This run uses the ASAP7 PDK with modified .lib files. The gates' delay, capacitance and power values were changed, so the results differ from those of the original ASAP7. The other PDK files (.lef, .gds, wire RC) are unchanged.

### config.mk
export PLATFORM = asap7
export DESIGN_NAME = apb_gpio_bank
export DESIGN_NICKNAME = d
export VERILOG_FILES = /design/src/rtl/apb_gpio_bank.sv
export SDC_FILE = /design/constraint.sdc
export NUM_CORES = 1
export LEC_CHECK = 0
export BUFFER_PORTS_ARGS = -buffer_cell BUFx2_ASAP7_75t_R
export CAP_MARGIN = 20
export CORE_ASPECT_RATIO = 2
export CORE_MARGIN = 1
export CORE_UTILIZATION = 34
export CORNER = WC
export DETAILED_ROUTE_END_ITERATION = 16
export PLACE_DENSITY_LB_ADDON = 0.3
export SKIP_CTS_REPAIR_TIMING = 1
export SLEW_MARGIN = 20
export SYNTH_ARGS = -nofsm -noshare
export SYNTH_HDL_FRONTEND = slang
export SYNTH_SLANG_ARGS = --single-unit
export WC_NLDM_LIB_FILES = /design/modified/asap7sc7p5t_AO_RVT_SS_nldm_211120.lib /design/modified/asap7sc7p5t_INVBUF_RVT_SS_nldm_220122.lib /design/modified/asap7sc7p5t_OA_RVT_SS_nldm_211120.lib /design/modified/asap7sc7p5t_SIMPLE_RVT_SS_nldm_211120.lib /design/modified/asap7sc7p5t_SEQ_RVT_SS_nldm_220123.lib
### constraint.sdc
# times in ps, capacitances in fF
create_clock -name pclk -period 520 [get_ports pclk]
set_input_delay 52 -clock pclk [delete_from_list [all_inputs] [get_ports pclk]]
set_output_delay 52 -clock pclk [all_outputs]
set_load 5 [all_outputs]
### src/rtl/apb_gpio_bank.sv
// APB GPIO bank: DIR/OUT/IN/IRQ registers, 2-flop pad sync, sticky W1C edge interrupts.
// Transfer = SETUP + ACCESS + WAIT_STATES cycles; pready is held low while the wait counter runs.
module apb_gpio_bank #(
  parameter int DATA_WIDTH  = 8,
  parameter int ADDR_WIDTH  = 7,
  parameter int WAIT_STATES = 0
) (
  input  logic                  pclk,
  input  logic                  reset,
  input  logic                  psel,
  input  logic                  penable,
  input  logic                  pwrite,
  input  logic [ADDR_WIDTH-1:0] paddr,
  input  logic [DATA_WIDTH-1:0] pwdata,
  output logic [DATA_WIDTH-1:0] prdata,
  output logic                  pready,
  output logic                  pslverr,
  input  logic [DATA_WIDTH-1:0] gpio_in,
  output logic [DATA_WIDTH-1:0] gpio_out,
  output logic [DATA_WIDTH-1:0] gpio_oe,
  output logic                  irq
);

  localparam logic [3:0]            WS     = 4'(WAIT_STATES);
  localparam logic [ADDR_WIDTH-1:0] A_DIR  = ADDR_WIDTH'(0);
  localparam logic [ADDR_WIDTH-1:0] A_OUT  = ADDR_WIDTH'(1);
  localparam logic [ADDR_WIDTH-1:0] A_IN   = ADDR_WIDTH'(2);
  localparam logic [ADDR_WIDTH-1:0] A_IEN  = ADDR_WIDTH'(3);
  localparam logic [ADDR_WIDTH-1:0] A_STAT = ADDR_WIDTH'(4);
  localparam logic [ADDR_WIDTH-1:0] A_POL  = ADDR_WIDTH'(5);

  typedef enum logic [1:0] {IDLE, SETUP, ACCESS} state_t;

  state_t                  state, state_nxt;
  logic [3:0]              cnt, cnt_nxt;
  logic                    load_ready;
  logic                    wr_q;
  logic [ADDR_WIDTH-1:0]   addr_q;
  logic [DATA_WIDTH-1:0]   wdata_q;
  logic [DATA_WIDTH-1:0]   dir_r, out_r, ien_r, pol_r, stat_r;
  logic [DATA_WIDTH-1:0]   sync1, sync2, prev;
  logic [DATA_WIDTH-1:0]   rd_q, rd_val, evt, w1c_mask;
  logic                    err_q, bad_addr, err_val, commit;

  always_comb begin
    state_nxt  = state;
    cnt_nxt    = cnt;
    load_ready = 1'b0;
    case (state)
      IDLE: begin
        if (psel && !penable) state_nxt = SETUP;
      end
      SETUP: begin
        if (!psel) begin
          state_nxt = IDLE;
        end else begin
          state_nxt  = ACCESS;
          cnt_nxt    = WS;
          load_ready = (WS == 4'd0);
        end
      end
      ACCESS: begin
        if (cnt == 4'd0) begin
          state_nxt = (psel && !penable) ? SETUP : IDLE;
        end else if (!psel) begin
          state_nxt = IDLE;
        end else begin
          cnt_nxt    = cnt - 4'd1;
          load_ready = (cnt == 4'd1);
        end
      end
      default: state_nxt = IDLE;
    endcase
  end

  // Address/data are captured at SETUP entry so the bus may carry the next setup during pready.
  always_ff @(posedge pclk or posedge reset) begin
    if (reset) begin
      state   <= IDLE;
      cnt     <= 4'd0;
      wr_q    <= 1'b0;
      addr_q  <= '0;
      wdata_q <= '0;
      rd_q    <= '0;
      err_q   <= 1'b0;
    end else begin
      state <= state_nxt;
      cnt   <= cnt_nxt;
      if (state_nxt == SETUP) begin
        wr_q    <= pwrite;
        addr_q  <= paddr;
        wdata_q <= pwdata;
      end
      rd_q  <= load_ready ? rd_val  : '0;
      err_q <= load_ready ? err_val : 1'b0;
    end
  end

  always_comb begin
    rd_val   = '0;
    bad_addr = 1'b0;
    case (addr_q)
      A_DIR:   rd_val = dir_r;
      A_OUT:   rd_val = out_r;
      A_IN:    rd_val = sync2;
      A_IEN:   rd_val = ien_r;
      A_STAT:  rd_val = stat_r;
      A_POL:   rd_val = pol_r;
      default: bad_addr = 1'b1;
    endcase
    if (wr_q) rd_val = '0;
    err_val = bad_addr || (wr_q && addr_q == A_IN);
  end

  assign pready   = (state == ACCESS) && (cnt == 4'd0);
  assign commit   = pready && wr_q && !bad_addr && (addr_q != A_IN);
  assign w1c_mask = (commit && addr_q == A_STAT) ? wdata_q : '0;
  assign evt      = (pol_r & sync2 & ~prev) | (~pol_r & ~sync2 & prev);

  always_ff @(posedge pclk or posedge reset) begin
    if (reset) begin
      dir_r  <= '0;
      out_r  <= '0;
      ien_r  <= '0;
      pol_r  <= '0;
      stat_r <= '0;
      sync1  <= '0;
      sync2  <= '0;
      prev   <= '0;
    end else begin
      sync1 <= gpio_in;
      sync2 <= sync1;
      prev  <= sync2;
      // A fresh edge wins over a simultaneous write-1-to-clear.
      stat_r <= (stat_r & ~w1c_mask) | evt;
      if (commit) begin
        case (addr_q)
          A_DIR:   dir_r <= wdata_q;
          A_OUT:   out_r <= wdata_q;
          A_IEN:   ien_r <= wdata_q;
          A_POL:   pol_r <= wdata_q;
          default: ;
        endcase
      end
    end
  end

  assign prdata   = rd_q;
  assign pslverr  = err_q;
  assign gpio_oe  = dir_r;
  assign gpio_out = out_r;
  assign irq      = |(stat_r & ien_r);

endmodule

### asap7_excerpts/config.mk
# Excerpt of asap7/config.mk
# The design's config.mk overrides what is set with ?=.
export DONT_USE_CELLS          = *x1p*_ASAP7* *xp*_ASAP7*
export DONT_USE_CELLS          += SDF* ICG*
export IO_PLACER_H             ?= M4
export IO_PLACER_V             ?= M5
export PLACE_DENSITY ?= 0.60
export MIN_ROUTING_LAYER       ?= M2
export MIN_CLK_ROUTING_LAYER   ?= M4
export MAX_ROUTING_LAYER       ?= M7
### asap7_excerpts/tech.lef
# Excerpt of asap7/lef/asap7_tech_1x_201209.lef
LAYER M2
  TYPE ROUTING ;
  DIRECTION HORIZONTAL ;
  WIDTH 0.018 ;
  PITCH 0.045 0.036 ;
END M2
LAYER M3
  TYPE ROUTING ;
  DIRECTION VERTICAL ;
  PITCH 0.036 ;
  WIDTH 0.018 ;
END M3
LAYER M4
  TYPE ROUTING ;
  DIRECTION HORIZONTAL ;
  PITCH 0.048 ;
  WIDTH 0.024 ;
END M4
LAYER M5
  TYPE ROUTING ;
  DIRECTION VERTICAL ;
  PITCH 0.048 ;
  WIDTH 0.024 ;
END M5
LAYER M6
  TYPE ROUTING ;
  DIRECTION HORIZONTAL ;
  PITCH 0.064 ;
  WIDTH 0.032 ;
END M6
LAYER M7
  TYPE ROUTING ;
  DIRECTION VERTICAL ;
  PITCH 0.064 ;
  WIDTH 0.032 ;
  TYPE ROUTING ;
  DIRECTION VERTICAL ;
END M7
# Excerpt of asap7/lef/asap7sc7p5t_28_R_1x_220121a.lef
SITE asap7sc7p5t
  CLASS CORE ;
  SIZE 0.054 BY 0.270 ;
END asap7sc7p5t
### asap7_excerpts/setRC.tcl
# Excerpt of asap7/setRC.tcl
# Resistance in kohm and capacitance in fF, per um of wire. Final timing uses extracted values instead.
set_layer_rc -layer M2 -resistance 4.62311E-02 -capacitance 1.84542E-01
set_layer_rc -layer M3 -resistance 3.63251E-02 -capacitance 1.53955E-01
set_layer_rc -layer M4 -resistance 2.03083E-02 -capacitance 1.89434E-01
set_layer_rc -layer M5 -resistance 1.93005E-02 -capacitance 1.71593E-01
set_layer_rc -layer M6 -resistance 1.18619E-02 -capacitance 1.76146E-01
set_layer_rc -layer M7 -resistance 1.25311E-02 -capacitance 1.47030E-01
set_wire_rc -signal -resistance 3.23151E-02 -capacitance 1.73323E-01
set_wire_rc -clock -resistance 5.13971E-02 -capacitance 1.44549E-01
### asap7_excerpts/modified/cells.lib
/* Modified .lib (not the original ASAP7 values) */
/* Excerpt of the modified library that the flow read. It holds, for a selection of cell families,
   the type with the most instances after synthesis (run 1). Some cells of the worst setup path
   after synthesis (run 1) are included. Delay tables are given for some arcs of that path, cut to
   the rows and columns near its slews and loads. Of an arc's conditions, only those that set its
   delay on the path are kept. Further tables are examples, with their first few index points only.
   All files have the units and conditions of the first. Everything else is left out. */
/* /design/modified/asap7sc7p5t_AO_RVT_SS_nldm_211120.lib (modified) */
library (asap7sc7p5t_AO_RVT_SS_nldm_211120) {
  delay_model : table_lookup;
  capacitive_load_unit (1,ff);
  leakage_power_unit : "1pW";
  time_unit : "1ps";
  voltage_unit : "1V";
  input_threshold_pct_fall : 50;
  input_threshold_pct_rise : 50;
  nom_voltage : 0.63;
  output_threshold_pct_fall : 50;
  output_threshold_pct_rise : 50;
  slew_lower_threshold_pct_fall : 10;
  slew_lower_threshold_pct_rise : 10;
  slew_upper_threshold_pct_fall : 90;
  slew_upper_threshold_pct_rise : 90;
  lu_table_template (delay_template_7x7_x1) {
    variable_1 : input_net_transition;
    variable_2 : total_output_net_capacitance;
  }
  cell (AO221x1_ASAP7_75t_R) {
    area : 0.1458;
    leakage_power () {
      value : 1148.96;
    }
    pin (Y) {
      direction : output;
      function : "(A1 * A2) + (B1 * B2) + (C)";
      timing () {
        related_pin : "A1";
        timing_sense : positive_unate;
        timing_type : combinational;
        cell_rise (delay_template_7x7_x1) {
          index_1 ("5, 10, 20");
          index_2 ("0.72, 1.44, 2.88");
          values ( \
            "31.8933, 36.8954, 45.6078", \
            "33.1405, 38.1536, 46.8734", \
            "35.8665, 40.8729, 49.5831" \
          );
        }
      }
    }
    pin (A1) {
      direction : input;
      capacitance : 0.56393;
    }
    pin (A2) {
      direction : input;
      capacitance : 0.522022;
    }
    pin (B1) {
      direction : input;
      capacitance : 0.623916;
    }
    pin (B2) {
      direction : input;
      capacitance : 0.581869;
    }
    pin (C) {
      direction : input;
      capacitance : 0.577785;
    }
  }
}
/* /design/modified/asap7sc7p5t_INVBUF_RVT_SS_nldm_220122.lib (modified) */
library (asap7sc7p5t_INVBUF_RVT_SS_nldm_211120) {
  lu_table_template (delay_template_7x7_x1) {
    variable_1 : input_net_transition;
    variable_2 : total_output_net_capacitance;
  }
  cell (BUFx12f_ASAP7_75t_R) {
    area : 0.26244;
    pin (Y) {
      direction : output;
      function : "A";
      timing () {
        related_pin : "A";
        timing_sense : positive_unate;
        timing_type : combinational;
        cell_rise (delay_template_7x7_x1) {
          index_1 ("10, 20, 40");
          index_2 ("5.76, 11.52");
          values ( \
            "15.7464, 18.4641", \
            "18.2563, 20.9563", \
            "22.7355, 25.4605" \
          );
        }
      }
    }
    pin (A) {
      direction : input;
      capacitance : 2.41513;
    }
  }
  cell (BUFx2_ASAP7_75t_R) {
    area : 0.0729;
    leakage_power () {
      value : 1056.1;
    }
    pin (Y) {
      direction : output;
      function : "A";
    }
    pin (A) {
      direction : input;
      capacitance : 0.562215;
    }
  }
  cell (INVx1_ASAP7_75t_R) {
    area : 0.04374;
    leakage_power () {
      value : 311.15;
    }
    pin (Y) {
      direction : output;
      function : "!A";
    }
    pin (A) {
      direction : input;
      capacitance : 0.590341;
    }
  }
  cell (INVx5_ASAP7_75t_R) {
    area : 0.10206;
    pin (Y) {
      direction : output;
      function : "!A";
      timing () {
        related_pin : "A";
        timing_sense : negative_unate;
        timing_type : combinational;
        cell_rise (delay_template_7x7_x1) {
          index_1 ("20, 40");
          index_2 ("5.76, 11.52, 23.04");
          values ( \
            "12.4081, 17.651, 28.1326", \
            "16.6476, 22.944, 33.3463" \
          );
        }
      }
    }
    pin (A) {
      direction : input;
      capacitance : 2.75175;
    }
  }
}
/* /design/modified/asap7sc7p5t_OA_RVT_SS_nldm_211120.lib (modified) */
library (asap7sc7p5t_OA_RVT_SS_nldm_211120) {
  lu_table_template (delay_template_7x7_x1) {
    variable_1 : input_net_transition;
    variable_2 : total_output_net_capacitance;
  }
  power_lut_template (power_template_7x7_x1) {
    variable_1 : input_transition_time;
    variable_2 : total_output_net_capacitance;
  }
  cell (OA21x2_ASAP7_75t_R) {
    area : 0.10206;
    leakage_power () {
      value : 1871.76;
    }
    pin (Y) {
      direction : output;
      function : "(A1 * B) + (A2 * B)";
      timing () {
        related_pin : "B";
        timing_sense : positive_unate;
        timing_type : combinational;
        when : "(A1 * !A2)";
        cell_rise (delay_template_7x7_x1) {
          index_1 ("5, 10");
          index_2 ("1.44, 2.88, 5.76");
          values ( \
            "21.6486, 25.6597, 32.6509", \
            "22.5874, 26.5775, 33.5677" \
          );
        }
      }
      internal_power () {
        related_pin : "B";
        when : "(!A1 * A2)";
        rise_power (power_template_7x7_x1) {
          index_1 ("5, 10, 20");
          index_2 ("1.44, 2.88, 5.76");
          values ( \
            "0.150043, 0.156634, 0.162775", \
            "0.147944, 0.154303, 0.160549", \
            "0.144398, 0.150156, 0.156394" \
          );
        }
      }
    }
    pin (A1) {
      direction : input;
      capacitance : 0.564306;
    }
    pin (A2) {
      direction : input;
      capacitance : 0.597216;
    }
    pin (B) {
      direction : input;
      capacitance : 0.584769;
    }
  }
}
/* /design/modified/asap7sc7p5t_SIMPLE_RVT_SS_nldm_211120.lib (modified) */
library (asap7sc7p5t_SIMPLE_RVT_SS_nldm_211120) {
  lu_table_template (delay_template_7x7_x1) {
    variable_1 : input_net_transition;
    variable_2 : total_output_net_capacitance;
  }
  power_lut_template (power_template_7x7_x1) {
    variable_1 : input_transition_time;
    variable_2 : total_output_net_capacitance;
  }
  cell (AND3x1_ASAP7_75t_R) {
    area : 0.08748;
    leakage_power () {
      value : 663.432;
    }
    pin (Y) {
      direction : output;
      function : "(A * B * C)";
    }
    pin (A) {
      direction : input;
      capacitance : 0.515748;
    }
    pin (B) {
      direction : input;
      capacitance : 0.480465;
    }
    pin (C) {
      direction : input;
      capacitance : 0.479722;
    }
  }
  cell (AND4x1_ASAP7_75t_R) {
    area : 0.10206;
    pin (Y) {
      direction : output;
      function : "(A * B * C * D)";
      timing () {
        related_pin : "D";
        timing_sense : positive_unate;
        timing_type : combinational;
        cell_rise (delay_template_7x7_x1) {
          index_1 ("40, 80");
          index_2 ("1.44, 2.88, 5.76");
          values ( \
            "38.8297, 46.3858, 59.8899", \
            "42.7074, 50.4028, 63.9819" \
          );
        }
      }
    }
    pin (A) {
      direction : input;
      capacitance : 0.519877;
    }
    pin (B) {
      direction : input;
      capacitance : 0.480285;
    }
    pin (C) {
      direction : input;
      capacitance : 0.47687;
    }
    pin (D) {
      direction : input;
      capacitance : 0.494892;
    }
  }
  cell (NAND2x1_ASAP7_75t_R) {
    area : 0.08748;
    leakage_power () {
      value : 397.761;
    }
    pin (Y) {
      direction : output;
      function : "(!A) + (!B)";
      timing () {
        related_pin : "A";
        timing_sense : negative_unate;
        timing_type : combinational;
        cell_rise (delay_template_7x7_x1) {
          index_1 ("5, 10");
          index_2 ("0.72, 1.44");
          values ( \
            "14.4924, 19.0877", \
            "16.0842, 20.719" \
          );
        }
      }
    }
    pin (A) {
      direction : input;
      capacitance : 1.11913;
    }
    pin (B) {
      direction : input;
      capacitance : 1.11858;
    }
  }
  cell (NOR2x1_ASAP7_75t_R) {
    area : 0.08748;
    leakage_power () {
      value : 513.961;
    }
    pin (Y) {
      direction : output;
      function : "(!A * !B)";
      timing () {
        related_pin : "B";
        timing_sense : negative_unate;
        timing_type : combinational;
        cell_fall (delay_template_7x7_x1) {
          index_1 ("20, 40, 80");
          index_2 ("0.72, 1.44");
          values ( \
            "10.6669, 13.3039", \
            "14.2124, 17.8032", \
            "19.2468, 24.3023" \
          );
        }
      }
    }
    pin (A) {
      direction : input;
      capacitance : 0.883793;
    }
    pin (B) {
      direction : input;
      capacitance : 0.898315;
    }
  }
  cell (OR4x1_ASAP7_75t_R) {
    area : 0.10206;
    leakage_power () {
      value : 423.51;
    }
    pin (Y) {
      direction : output;
      function : "(A) + (B) + (C) + (D)";
      internal_power () {
        related_pin : "D";
        rise_power (power_template_7x7_x1) {
          index_1 ("5, 10");
          index_2 ("0.72, 1.44, 2.88");
          values ( \
            "0.0517348, 0.0535314, 0.0550024", \
            "0.0505734, 0.0523292, 0.0538937" \
          );
        }
      }
    }
    pin (A) {
      direction : input;
      capacitance : 0.714645;
    }
    pin (B) {
      direction : input;
      capacitance : 0.657745;
    }
    pin (C) {
      direction : input;
      capacitance : 0.65255;
    }
    pin (D) {
      direction : input;
      capacitance : 0.67718;
    }
  }
  cell (OR4x2_ASAP7_75t_R) {
    area : 0.11664;
    pin (Y) {
      direction : output;
      function : "(A) + (B) + (C) + (D)";
      timing () {
        related_pin : "D";
        timing_sense : positive_unate;
        timing_type : combinational;
        cell_fall (delay_template_7x7_x1) {
          index_1 ("10, 20");
          index_2 ("2.88, 5.76, 11.52, 23.04");
          values ( \
            "47.3789, 54.2264, 65.217, 83.868", \
            "48.4868, 55.3432, 66.327, 84.9972" \
          );
        }
      }
    }
    pin (A) {
      direction : input;
      capacitance : 0.712602;
    }
    pin (B) {
      direction : input;
      capacitance : 0.655021;
    }
    pin (C) {
      direction : input;
      capacitance : 0.651961;
    }
    pin (D) {
      direction : input;
      capacitance : 0.675038;
    }
  }
  cell (TIEHIx1_ASAP7_75t_R) {
    area : 0.04374;
    leakage_power () {
      value : 0.451408;
    }
    pin (H) {
      direction : output;
      function : "1";
    }
  }
  cell (XNOR2x2_ASAP7_75t_R) {
    area : 0.16038;
    leakage_power () {
      value : 2164.77;
    }
    pin (Y) {
      direction : output;
      function : "(A * B) + (!A * !B)";
      timing () {
        related_pin : "A";
        timing_sense : positive_unate;
        timing_type : combinational;
        when : "B";
        cell_rise (delay_template_7x7_x1) {
          index_1 ("5, 10, 20");
          index_2 ("1.44, 2.88, 5.76");
          values ( \
            "32.2259, 38.1732, 48.4491", \
            "33.5633, 39.5127, 49.7896", \
            "36.1992, 42.1377, 52.4178" \
          );
        }
      }
    }
    pin (A) {
      direction : input;
      capacitance : 1.12774;
    }
    pin (B) {
      direction : input;
      capacitance : 1.07349;
    }
  }
}
/* /design/modified/asap7sc7p5t_SEQ_RVT_SS_nldm_220123.lib (modified) */
library (asap7sc7p5t_SEQ_RVT_SS_nldm_220123) {
  lu_table_template (delay_template_7x7) {
    variable_1 : input_net_transition;
    variable_2 : total_output_net_capacitance;
  }
  power_lut_template (passive_power_template_7x1) {
    variable_1 : input_transition_time;
  }
  cell (DFFASRHQNx1_ASAP7_75t_R) {
    area : 0.37908;
    leakage_power () {
      value : 1842.02;
    }
    pin (QN) {
      direction : output;
      function : "IQN";
      timing () {
        related_pin : "CLK";
        timing_sense : non_unate;
        timing_type : rising_edge;
        cell_rise (delay_template_7x7) {
          index_1 ("5, 10");
          index_2 ("2.88, 5.76");
          values ( \
            "72.7683, 89.5042", \
            "74.1579, 90.8932" \
          );
        }
      }
    }
    pin (CLK) {
      direction : input;
      capacitance : 0.572856;
      internal_power () {
        when : "(!D * !RESETN * !SETN * !QN)";
        rise_power (passive_power_template_7x1) {
          index_1 ("5, 10");
          values ( \
            "0.256844, 0.254942" \
          );
        }
      }
    }
    pin (D) {
      direction : input;
      capacitance : 0.696711;
    }
    pin (RESETN) {
      direction : input;
      capacitance : 0.929313;
    }
    pin (SETN) {
      direction : input;
      capacitance : 1.35486;
    }
    ff (IQN,IQNN) {
      clear : "!SETN";
      clocked_on : "CLK";
      next_state : "!D";
      preset : "!RESETN";
    }
  }
}
The following results are with the modified .lib, not the original.
## Word level (Yosys, flattened, before mapping)

Cells that the tools add are included.
W data, S select, Z words.

- Output and inout bits: 27
- Register bits: 95
- Bits of input ports: 28

- Bitwise logic cells: 12
- Add/sub/neg operators: 1
- Equality and inequality tests: 13
- Reduce and logical (&&, ||, !) cells: 20
- Mux-type cells: 20

Operators by type and width:

| kind | count |
|---|---|
| $and A8 B8 Y8 | 6 |
| $pmux W8 S6 | 1 |
| $not A8 Y8 | 4 |
| $mux W8 | 3 |
| $or A8 B8 Y8 | 2 |
| $eq A7 B2 Y1 const B | 2 |
| $eq A7 B3 Y1 const B | 2 |
| $mux W4 | 3 |
| $mux W2 | 4 |
| $pmux W4 S2 | 1 |
| $reduce_and A2 Y1 | 4 |
| $reduce_or A8 Y1 | 1 |
| $eq A7 B1 Y1 const B | 1 |
| $logic_and A1 B1 Y1 | 7 |
| $logic_not A7 Y1 | 1 |
| $ne A7 B2 Y1 const B | 1 |
| $mux W1 | 6 |
| $ne A2 B2 Y1 const B | 3 |
| $pmux W2 S3 | 1 |
| $reduce_or A6 Y1 | 1 |
| $eq A2 B1 Y1 const B | 2 |
| $eq A4 B1 Y1 const B | 1 |
| $logic_not A4 Y1 | 1 |
| $reduce_and A4 Y1 | 1 |
| 7 further kinds | 7 |

## Longest topological paths before layout

Gate-level depths: netlist (run 1).

- Depth after elaboration: 10
- Mapped depth: 8
- Mapped depth without buffers: 6

## Worst setup path after synthesis (run 1)

OpenSTA, ideal clock, no wires.

- Path type: flip-flop to flip-flop
- From: register cnt[2]
- To: register wdata_q[0]
- Required time: 495.2 ps
- Library setup time: 24.8 ps
- Period minus slack after synthesis: 285.3 ps
- Slack: 234.7 ps
- Path buffers: 1
- Stages on the path, launching flop included: 8
- Arrival: 260.6 ps
- Cell sequence: DFFASRHQNx1 > AND4x1 > NOR2x1 > OR4x2 > INVx5 > BUFx12f > OR2x2 > OA21x2

- Cells in the longest elaborated chain, start to end: 4

Ends and longest elaborated chain:

| element | line | source |
|---|---|---|
| from (decl) | 35 | `logic [3:0] cnt, cnt_nxt;` |
| from (signal assigned) | 88 | `cnt <= cnt_nxt;` |
| $logic_not A4 Y1 | 63 | `if (cnt == 4'd0) begin` |
| $mux W2 | 63 |  |
| $pmux W2 S3 | 49 | `case (state)` |
| net state_nxt[0] | 34 | `state_t state, state_nxt;` |
| $eq A2 B1 Y1 | 89 | `if (state_nxt == SETUP) begin` |
| to (signal assigned) | 92 | `wdata_q <= pwdata;` |
| to (decl) | 39 | `logic [DATA_WIDTH-1:0] wdata_q;` |

The timed path passes the listed nets, and every way through them passes these cells.
A chain may end at the register's enable or synchronous reset.

## Worst setup path after layout (run 1)

- From: register cnt[0]
- To: register ien_r[0]

- Cells in the longest elaborated chain, start to end: 6

Ends and longest elaborated chain:

| element | line | source |
|---|---|---|
| $logic_not A4 Y1 | 115 | `assign pready = (state == ACCESS) && (cnt == 4'd0);` |
| $logic_and A1 B1 Y1 | 115 |  |
| $logic_and A1 B1 Y1 (3 in series) | 116 | `assign commit = pready && wr_q && !bad_addr && (addr_q != A_IN);` |
| $reduce_and A2 Y1 (no line) | - |  |
| to (signal assigned) | 140 | `A_IEN: ien_r <= wdata_q;` |
| to (decl) | 40 | `logic [DATA_WIDTH-1:0] dir_r, out_r, ien_r, pol_r, stat_r;` |

Every way passes these cells.

## Use of the excerpt's cells after synthesis (run 1)

Instances and area:

| cell type | count | area (µm²) |
|---|---|---|
| DFFASRHQNx1 | 95 | 36.013 |
| INVx1 | 91 | 3.980 |
| OA21x2 | 65 | 6.634 |
| OR4x1 | 41 | 4.184 |
| NAND2x1 | 24 | 2.100 |
| BUFx2 | 21 | 1.531 |
| AND3x1 | 13 | 1.137 |
| NOR2x1 | 12 | 1.050 |
| AND4x1 | 9 | 0.919 |
| AO221x1 | 7 | 1.021 |
| BUFx12f | 1 | 0.262 |
| XNOR2x2 | 1 | 0.160 |
| OR4x2 | 1 | 0.117 |
| INVx5 | 1 | 0.102 |
| TIEHIx1 | 1 | 0.044 |
| types not in the excerpt (17) | 73 | 8.179 |
| all cells | 456 | 67.432 |

## Slew, load and delay along the worst setup path after synthesis (run 1)

OpenSTA, ideal clock, no wires.

- Path type: flip-flop to flip-flop
- Launch clock arrival: 0.0 ps

Arcs:

| cell type | timing arc | edges | slew at the input (ps) | load capacitance (fF) | arc delay (ps) |
|---|---|---|---|---|---|
| DFFASRHQNx1 | CLK->QN | rise->rise | 0.0 | 4.53 | 80.9 |
| AND4x1 | D->Y | rise->rise | 63.2 | 1.55 | 41.6 |
| NOR2x1 | B->Y | rise->fall | 24.2 | 0.68 | 11.2 |
| OR4x2 | D->Y | fall->fall | 18.1 | 6.89 | 57.3 |
| INVx5 | A->Y | fall->rise | 33.8 | 6.81 | 16.4 |
| BUFx12f | A->Y | rise->rise | 19.8 | 6.35 | 18.5 |
| OR2x2 | B->Y | rise->rise | 10.2 | 0.58 | 14.5 |
| OA21x2 | B->Y | rise->rise | 7.3 | 0.70 | 20.0 |

- Arrival: 260.6 ps
- Required time: 495.3 ps
- Slack: 234.7 ps

The following results are with the modified .lib, not the original.
==> results.toml, run 1 <==
[synth]
syn-cell-area_um2 = 67.4
yosys_warnings = 1
yosys.area.top_type = "DFFASRHQNx1"
synthDistinctLibCells = 32
synth.top_cell.area_share = 0.534
avgSynthCellArea_um2 = 0.148
ys_ff_latch = 95
synthTopCellsByArea = "DFFASRHQNx1 53%, OA21x2 9.8%, OR4x1 6.2%, INVx1 5.9%, OA211x2 3.3%"
synthCells = 456
ys_seq_area_frac = 0.534

[run]
max_cap_viol_count = 0

[clock_network]
clock_path_buffers = 2
clkLatencyLatePin_ps = 68
cts_buffers = 9
cts_max_level = 3
cts_sinks = 95
clk_pin_slew_ps = 34
cts-root-buf = "BUFx4"
cts_tree = "done"

[finish]
antennaDiodeCount = 0
multi_input_area_um2 = 25.1
drive_gt1_frac = 0.352
area.sequential_um2 = 36.0
layout.nets = 659
fill_cells = 1020
syn_to_final_growth_pct = 21.9

[floorplanning]
placementRows = 73
ios = 55
start_util = 0.346
core-area_um2 = 195
die_h_um = 21.9
fp.dieW_um = 12.0
die-area_um2 = 262

[setup_path]
cp_data_required_time_ps = 567
cp-startpoint = "cnt[0]"
critical_path_depth = 5
crit_path_start_kind = "flop"
r2r_cells = 5
rrSetupSlack_ps = 152
critPathSlowestCell = "OR5x1"
worstReg2RegStart = "cnt[0]"
crit_end = "ien_r[0]"
end_kind = "flop"
critPathKind = "reg2reg"
slowest_delay_ps = 110
cp.buffers_inverters = 1
crit_chain = "NAND3x1 > OR5x1 > BUFx3 > OR4x1 > OA21x2"
cp_max_fo = 28
crit_family = "simple AND/OR/NAND/NOR gates"
arrival_ps = 415
worstReg2RegEnd = "ien_r[0]"

[pwr]
powerDensity_nw_per_um2 = 4860
total_power_uw = 399
p_leak_uw = 0.431
peakVddDrop_v = 0.00136

[timing]
setup_tns_ps = 0
maxSlewHeadroom = 0.315
rsz0062_at_grt = "false"
layout_min_cycle_time_ps = 368
period_share = 0.707
setup-violations-final = 0
fmax_mhz = 2720
slew_viol_final = 0
worst_slew_pin_slew_ps = 219
fin_skew_ps = 4.92
hold_viol = 0

[min_path]
hold_class = "in2reg"
min_from = "gpio_in[3]"

[place]
hpwl_mm = 1.15
portBuffers = 54
gp_congestion = 0.561

[detailed_routing]
vias = 4901
drt-total-wl_mm = 1.52
drt_first_pass_iters = 4
top_layer = "M5"
wl_m2_um = 485
drtIter0Drc = 79
drc = 0
wl_m3_um = 881
wl_m4_um = 112
drtAntennaViolNets = 0
wl_per_cell_um = 1.94
drt-vias-per-instance = 6.27

[global_routing]
grt_pass1_vias = 4389
overflow = 0
track_usage = 0.0723
grt_max_degree = 42
grt_pass1_wl_mm = 2.31

[outcome]
status = "finished, final reports clean"
[per-stage QoR]
stage               std cells  utilization  hold WS (ps)  area (µm²)  setup slack (ps)
floorplan                 550            -          37.9        71.5              63.6
detailed placement        733        0.402          49.0        78.3               162
finish                    782        0.422          13.7        82.2               152
global placement          733        0.402          49.0        78.3               167
global route              782        0.422          8.33        82.2               143
CTS                       749        0.410         -23.7        79.8               156
[state kept, by name, indices dropped and copies added, names as in the netlist, 2 cells and up]
| name | count |
|---|---|
| stat_r | 8 |
| sync2 | 8 |
| sync1 | 8 |
| prdata | 8 |
| prev | 8 |
| wdata_q | 8 |
| gpio_oe | 8 |
| gpio_out | 8 |
| ien_r | 8 |
| addr_q | 7 |
| cnt | 4 |
| state | 2 |
| pol_r | 8 |
[per-layer routing]
metal / vias to the layer above / GRT usage
M7: - / 0
M6: 0 / 0
M5: 0 / 0.0233
M4: 41 / 0.0215
M3: 295 / 0.165
M2: 2760 / 0.139
M1: 1805 / -
[worst reg2reg max path, stage by stage (launching register included)]
cell         delay (ps)
DFFASRHQNx1         107
NAND3x1              33
OR5x1               110
BUFx3                57
OR4x1                19
OA21x2               22
[Yosys cell counts (all sizes together)]
library cell and number:
DFFASRHQN 95, INV 92, OA21 65, OR4 42, BUF 26, NAND2 24
OA211 19, OR2 17, AND3 13, NOR2 12, AND4 9, AND5 8
AO221 7, AO22 4, OR3 4, AND2 3, AO21 3, OAI21 3
AO32 2, OA31 2, AOI21 1, NAND3 1, OA22 1, OR5 1
TIEHI 1, XNOR2 1
[worst min-delay path by stage]
stage	endpoint	slack, ps	cells past startpoint
floorplan	sync1[0]	38	0
global placement	sync2[4]	49	1
detailed placement	sync2[6]	49	1
CTS	sync1[1]	-24	1
global route	sync1[2]	8	3
finish	sync1[3]	14	3
[kinds of logic (layout without fill, tap and decap cells)]
logic type | count (synthesis) | in the layout | share of synthesized area
other cells | 1 | 95 | 0.000649
compound gates | 107 | 107 | 0.177
xor+xnor | 1 | 1 | 0.00238
simple gates | 134 | 134 | 0.193
buf+inv | 118 | 204 | 0.0932
flops | 95 | 95 | 0.534
[cell usage in the layout, fill, tap and decap left out, drive strengths merged]
master | Yosys | final
OAI21 | 3 | 3
DFFASRHQN | 95 | 95
NOR2 | 12 | 12
XNOR2 | 1 | 1
BUF | 26 | 107
AO221 | 7 | 7
AND5 | 8 | 8
NAND2 | 24 | 24
NAND3 | 1 | 1
TIEHI | 1 | 95
AND3 | 13 | 13
OA211 | 19 | 19
OA21 | 65 | 65
AND4 | 9 | 9
AO21 | 3 | 3
OR2 | 17 | 17
OR5 | 1 | 1
AO32 | 2 | 2
OR3 | 4 | 4
AOI21 | 1 | 1
AO22 | 4 | 4
AND2 | 3 | 3
OR4 | 42 | 42
OA31 | 2 | 2
OA22 | 1 | 1
INV | 92 | 97
[final cells by class]
cell class,instances,share of cell area
tap,146,0.0518
inverter,92,0.0500
multi-input combinational,242,0.305
clock buffer,11,0.0137
sequential,95,0.438
timing repair buffer,96,0.0860
clock inverter,5,0.00443
tie,95,0.0506
[power breakdown]
part	total [µW]	leakage [µW]	internal [µW]	switching, µW
Sequential	185	0.0982	168	16.5
Clock	105	0.0125	37.7	67.3
Combinational	109	0.320	43.7	65.2
(Power assumes the default switching activity.)
==> inputs of run 2 (changes only) <==
Clock period 520 ps to 350 ps, I/O delays scaled along.
The following results are with the modified .lib, not the original.
==> run 2 against run 1 <==
Wire length up 1.5%; clock power up 44%; critical path depth down 1; flip-flop and latch count unchanged; register-to-register slack worse by 110 ps; combinational power up 62%; clock-buffer cell count down 1; utilization up 1.3 points; die area unchanged; non-clock buffer count up 31; sequential share of layout area down 1.3 points; via count up 1.4%.
==> results.toml, run 2 (synthesized netlist as in run 1, its figures left out) <==
[outcome]
status = "finished, final reports clean"

[global_routing]
grt_max_degree = 41
overflow = 0
grt_pass1_wl_mm = 2.36
track_usage = 0.0735
use_m2 = 0.134
grt_pass1_vias = 4467
use_m3 = 0.172
busiest_layer = "M3"
globalRoutem4Util = 0.0196

[floorplanning]
core-area_um2 = 195
placementRows = 73
fp.dieW_um = 12.0
die_h_um = 21.9
start_util = 0.346
ios = 55
die-area_um2 = 262

[finish]
layout_common_cells = "121 x BUFx2, 95 x DFFASRHQNx1, 95 x TIEHIx1"
syn_to_final_growth_pct = 25.5
drive_gt1_frac = 0.382
mostFrequentLayoutCell = "BUFx2"
antennaDiodeCount = 0
fill_cells = 1023
fin_util = 0.435
layout.nets = 690
fin_cells = 813

[detailed_routing]
wl_per_cell_um = 1.90
drtIter0Drc = 117
wl_m3_um = 906
drt-vias-per-instance = 6.11
wl_m4_um = 101
drc = 0
drt_first_pass_iters = 4
drtAntennaViolNets = 0
vias = 4968
wl_m2_um = 481
drt-total-wl_mm = 1.54

[pwr]
swShare = 0.373
peakVddDrop_v = 0.00224
powerDensity_nw_per_um2 = 7080
clkPwrFrac = 0.252
p_int_uw = 375
power_frac_seq = 0.453
p_comb_frac = 0.295
p_leak_uw = 0.453
power.net_switching_uw = 224

[clock_network]
clock_path_buffers = 2
clk_pin_slew_ps = 33
cts-root-buf = "BUFx4"
cts_buffers = 9
cts_tree = "done"
cts_max_level = 3
clkLatencyLatePin_ps = 68
cts_sinks = 95

[min_path]
hold_class = "in2reg"

[setup_path]
critPathKind = "reg2reg"
crit_chain = "AND3x1 > AND5x1 > AND4x1 > OA21x2"
cp.buffers_inverters = 0
crit_family = "simple AND/OR/NAND/NOR gates"
slowest_delay_ps = 94
critPathSlowestCell = "DFFASRHQNx1"
arrival_ps = 352
crit_path_start_kind = "flop"
end_kind = "flop"
cp_data_required_time_ps = 395
cp_max_fo = 8

[place]
gp_congestion = 0.541
hpwl_mm = 1.16
dp.cells = 740
portBuffers = 54

[timing]
setup-violations-final = 0
worst_slew_pin_slew_ps = 116
layout_min_cycle_time_ps = 307
hold_slack_ps = 5.40
maxSlewHeadroom = 0.636
hold_viol = 0
setup_tns_ps = 0
slew_viol_final = 0
fmax_mhz = 3250
rsz0062_at_grt = "false"
fin_skew_ps = 5.29
period_share = 0.878

[run]
max_cap_viol_count = 0
[run 2: path summary, 6_finish.rpt]
kind,start,to,slack (ps),cells past startpoint
setup / recovery,cnt[2],gpio_oe[1],43,4
hold / removal,pwdata[3],wdata_q[3],5,3
setup reg to reg,cnt[2],gpio_oe[1],43,4
hold reg to reg,sync1[2],sync2[2],45,1
max in group asynchronous,reset,pol_r[5],220,5
min in group asynchronous,reset,sync1[0],20,4
[run 2: through the flow]
step           total power [µW]  instance area (µm²)  worst slack (ps)
6_report                    600                 84.7              42.7
5_1_grt                     618                 84.7              33.0
4_1_cts                     592                 80.5              45.3
3_5_place_dp                443                 79.1              52.0
3_3_place_gp                440                 79.1              58.6
2_1_floorplan               419                 71.6              64.7
[run 2: metal layers]
layer	part of all wire	up-vias
M5	0.035	0
M3	0.59	250
M4	0.065	51
M1	-	1867
M6	0	0
M2	0.31	2800
M7	0	-
[run 2: final cells by class]
type | count | area (µm²) | area share
repair buffers | 127 | 9.58 | 0.113
clock inverters | 6 | 0.408 | 0.00482
clock buffers | 10 | 1.02 | 0.0121
multi-input cells | 242 | 25.1 | 0.296
flip-flops and latches | 95 | 36.0 | 0.425
well taps | 146 | 4.26 | 0.0503
tie cells | 95 | 4.16 | 0.0491
inverters | 92 | 4.13 | 0.0487
[run 2: worst reg2reg max path: stages, from the launching register on]
cell,delay [ps]
DFFASRHQNx1,94
AND3x1,38
AND5x1,53
AND4x1,65
OA21x2,34
[run 2: power groups by stage]
stage / Sequential, µW / Clock, µW / Combinational, µW
2_1_floorplan: 272 / 0 / 147
3_3_place_gp: 277 / 0 / 163
3_5_place_dp: 278 / 0 / 166
4_1_cts: 272 / 153 / 166
5_1_grt: 273 / 161 / 184
6_report: 272 / 151 / 177
==> inputs of run 3 (changes only) <==
Settings changed: CORE_UTILIZATION 34 to 53.
The following results are with the modified .lib, not the original.
==> run 3 against run 2 <==
Critical endpoint is now pready; sequential power is essentially flat; clock power up 11%; register-to-register slack better by 2 ps; largest power group unchanged; largest cell class unchanged; global-route usage up 2.2 points; non-clock buffer count up 2; setup slack got worse by 1.9 ps; first-iteration DRC count fell by 6.0%; total power is 2.7% higher; worst hold slack got worse by 1.1 ps.
==> results.toml, run 3 (synthesized netlist as in run 1, its figures left out) <==
[floorplanning]
placementRows = 58
core-area_um2 = 124
fp.dieW_um = 9.98
die-area_um2 = 179
die_h_um = 18.0
start_util = 0.542
ios = 55

[global_routing]
overflow = 0
grt_max_degree = 41
grt_pass1_wl_mm = 2.18
busiest_layer = "M3"
track_usage = 0.0959
use_m2 = 0.179
use_m3 = 0.227
grt_pass1_vias = 4408
globalRoutem4Util = 0.0258

[timing]
fmax_mhz = 3230
rsz0062_at_grt = "false"
period_share = 0.884
slew_viol_final = 0
maxSlewHeadroom = 0.579
setup-violations-final = 0
layout_min_cycle_time_ps = 309
setup_tns_ps = 0
hold_viol = 0
worst_slew_pin_slew_ps = 135
hold_slack_ps = 4.34
fin_skew_ps = 6.25

[clock_network]
clk_pin_slew_ps = 37
cts_max_level = 3
cts_tree = "done"
clkLatencyLatePin_ps = 68
cts_sinks = 95
cts_buffers = 9
cts-root-buf = "BUFx4"
clock_path_buffers = 2

[setup_path]
slowest_delay_ps = 100
critPathSlowestCell = "DFFASRHQNx1"
arrival_ps = 274
crit_path_start_kind = "flop"
end_kind = "output pin"
crit_chain = "INVx1 > AND2x2 > AND3x1 > BUFx2"
critPathKind = "reg2out"
cp_data_required_time_ps = 315
cp_max_fo = 6
crit_family = "flip-flops"
cp.buffers_inverters = 2

[detailed_routing]
drt_first_pass_iters = 4
drc = 0
drt-vias-per-instance = 6.35
drtIter0Drc = 110
wl_per_cell_um = 1.79
drtAntennaViolNets = 0
vias = 4981
drt-total-wl_mm = 1.40

[place]
dp.cells = 711
gp_congestion = 0.571
hpwl_mm = 1.04
portBuffers = 54

[finish]
syn_to_final_growth_pct = 25.9
drive_gt1_frac = 0.384
mostFrequentLayoutCell = "BUFx2"
fin_util = 0.683
fin_cells = 785
antennaDiodeCount = 0
layout_common_cells = "123 x BUFx2, 95 x DFFASRHQNx1, 95 x TIEHIx1"
layout.nets = 692

[run]
max_cap_viol_count = 0

[pwr]
peakVddDrop_v = 0.00311
powerDensity_nw_per_um2 = 7250
p_leak_uw = 0.458

[outcome]
status = "finished, final reports clean"

[min_path]
hold_class = "in2reg"
-- run 3: area by class of cell --
type	count	area (µm²)
Multi-Input combinational cell	242	25.1
Sequential cell	95	36.0
Fill cell	692	39.4
Clock buffer	9	0.919
Tie cell	95	4.16
Tap cell	116	3.38
Timing Repair Buffer	129	9.84
Inverter	92	4.11
Clock inverter	7	1.40
-- run 3: path summary, 6_finish.rpt --
check	from	endpoint	slack, ps	cells past startpoint
max	state[1]	pready	41	4
min	paddr[1]	addr_q[1]	4	3
min in group asynchronous	reset	sync1[4]	7	3
max in group asynchronous	reset	pol_r[5]	232	4
max reg2reg	cnt[2]	gpio_oe[6]	44	4
min reg2reg	sync1[6]	sync2[6]	48	1
-- run 3: power breakdown --
part / switching, µW / internal [µW]
clock network: 113 / 53.8
registers: 20.6 / 250
logic: 104 / 74.3
-- run 3: routing by layer --
layer | up-vias | share of wire | routed length (µm)
M4 | 47 | 0.080 | 112
M1 | 1871 | - | -
M3 | 314 | 0.59 | 823
M6 | 0 | 0 | 0
M2 | 2749 | 0.30 | 424
M5 | 0 | 0.031 | 43
M7 | - | 0 | 0
-- run 3: metrics by stage --
step	power [µW]	cell area, µm²	setup slack [ps]
global placement	440	78.4	59.4
global route	631	84.9	33.5
detailed placement	442	78.4	53.5
finish	616	84.9	40.8
CTS	603	80.7	42.3
floorplan	419	71.6	64.7
-- run 3: worst reg2reg max path, stage delays in order (launching register included) --
cell	delay [ps]
DFFASRHQNx1	95
AND3x1	40
AND5x1	53
AND4x1	62
OA21x2	32
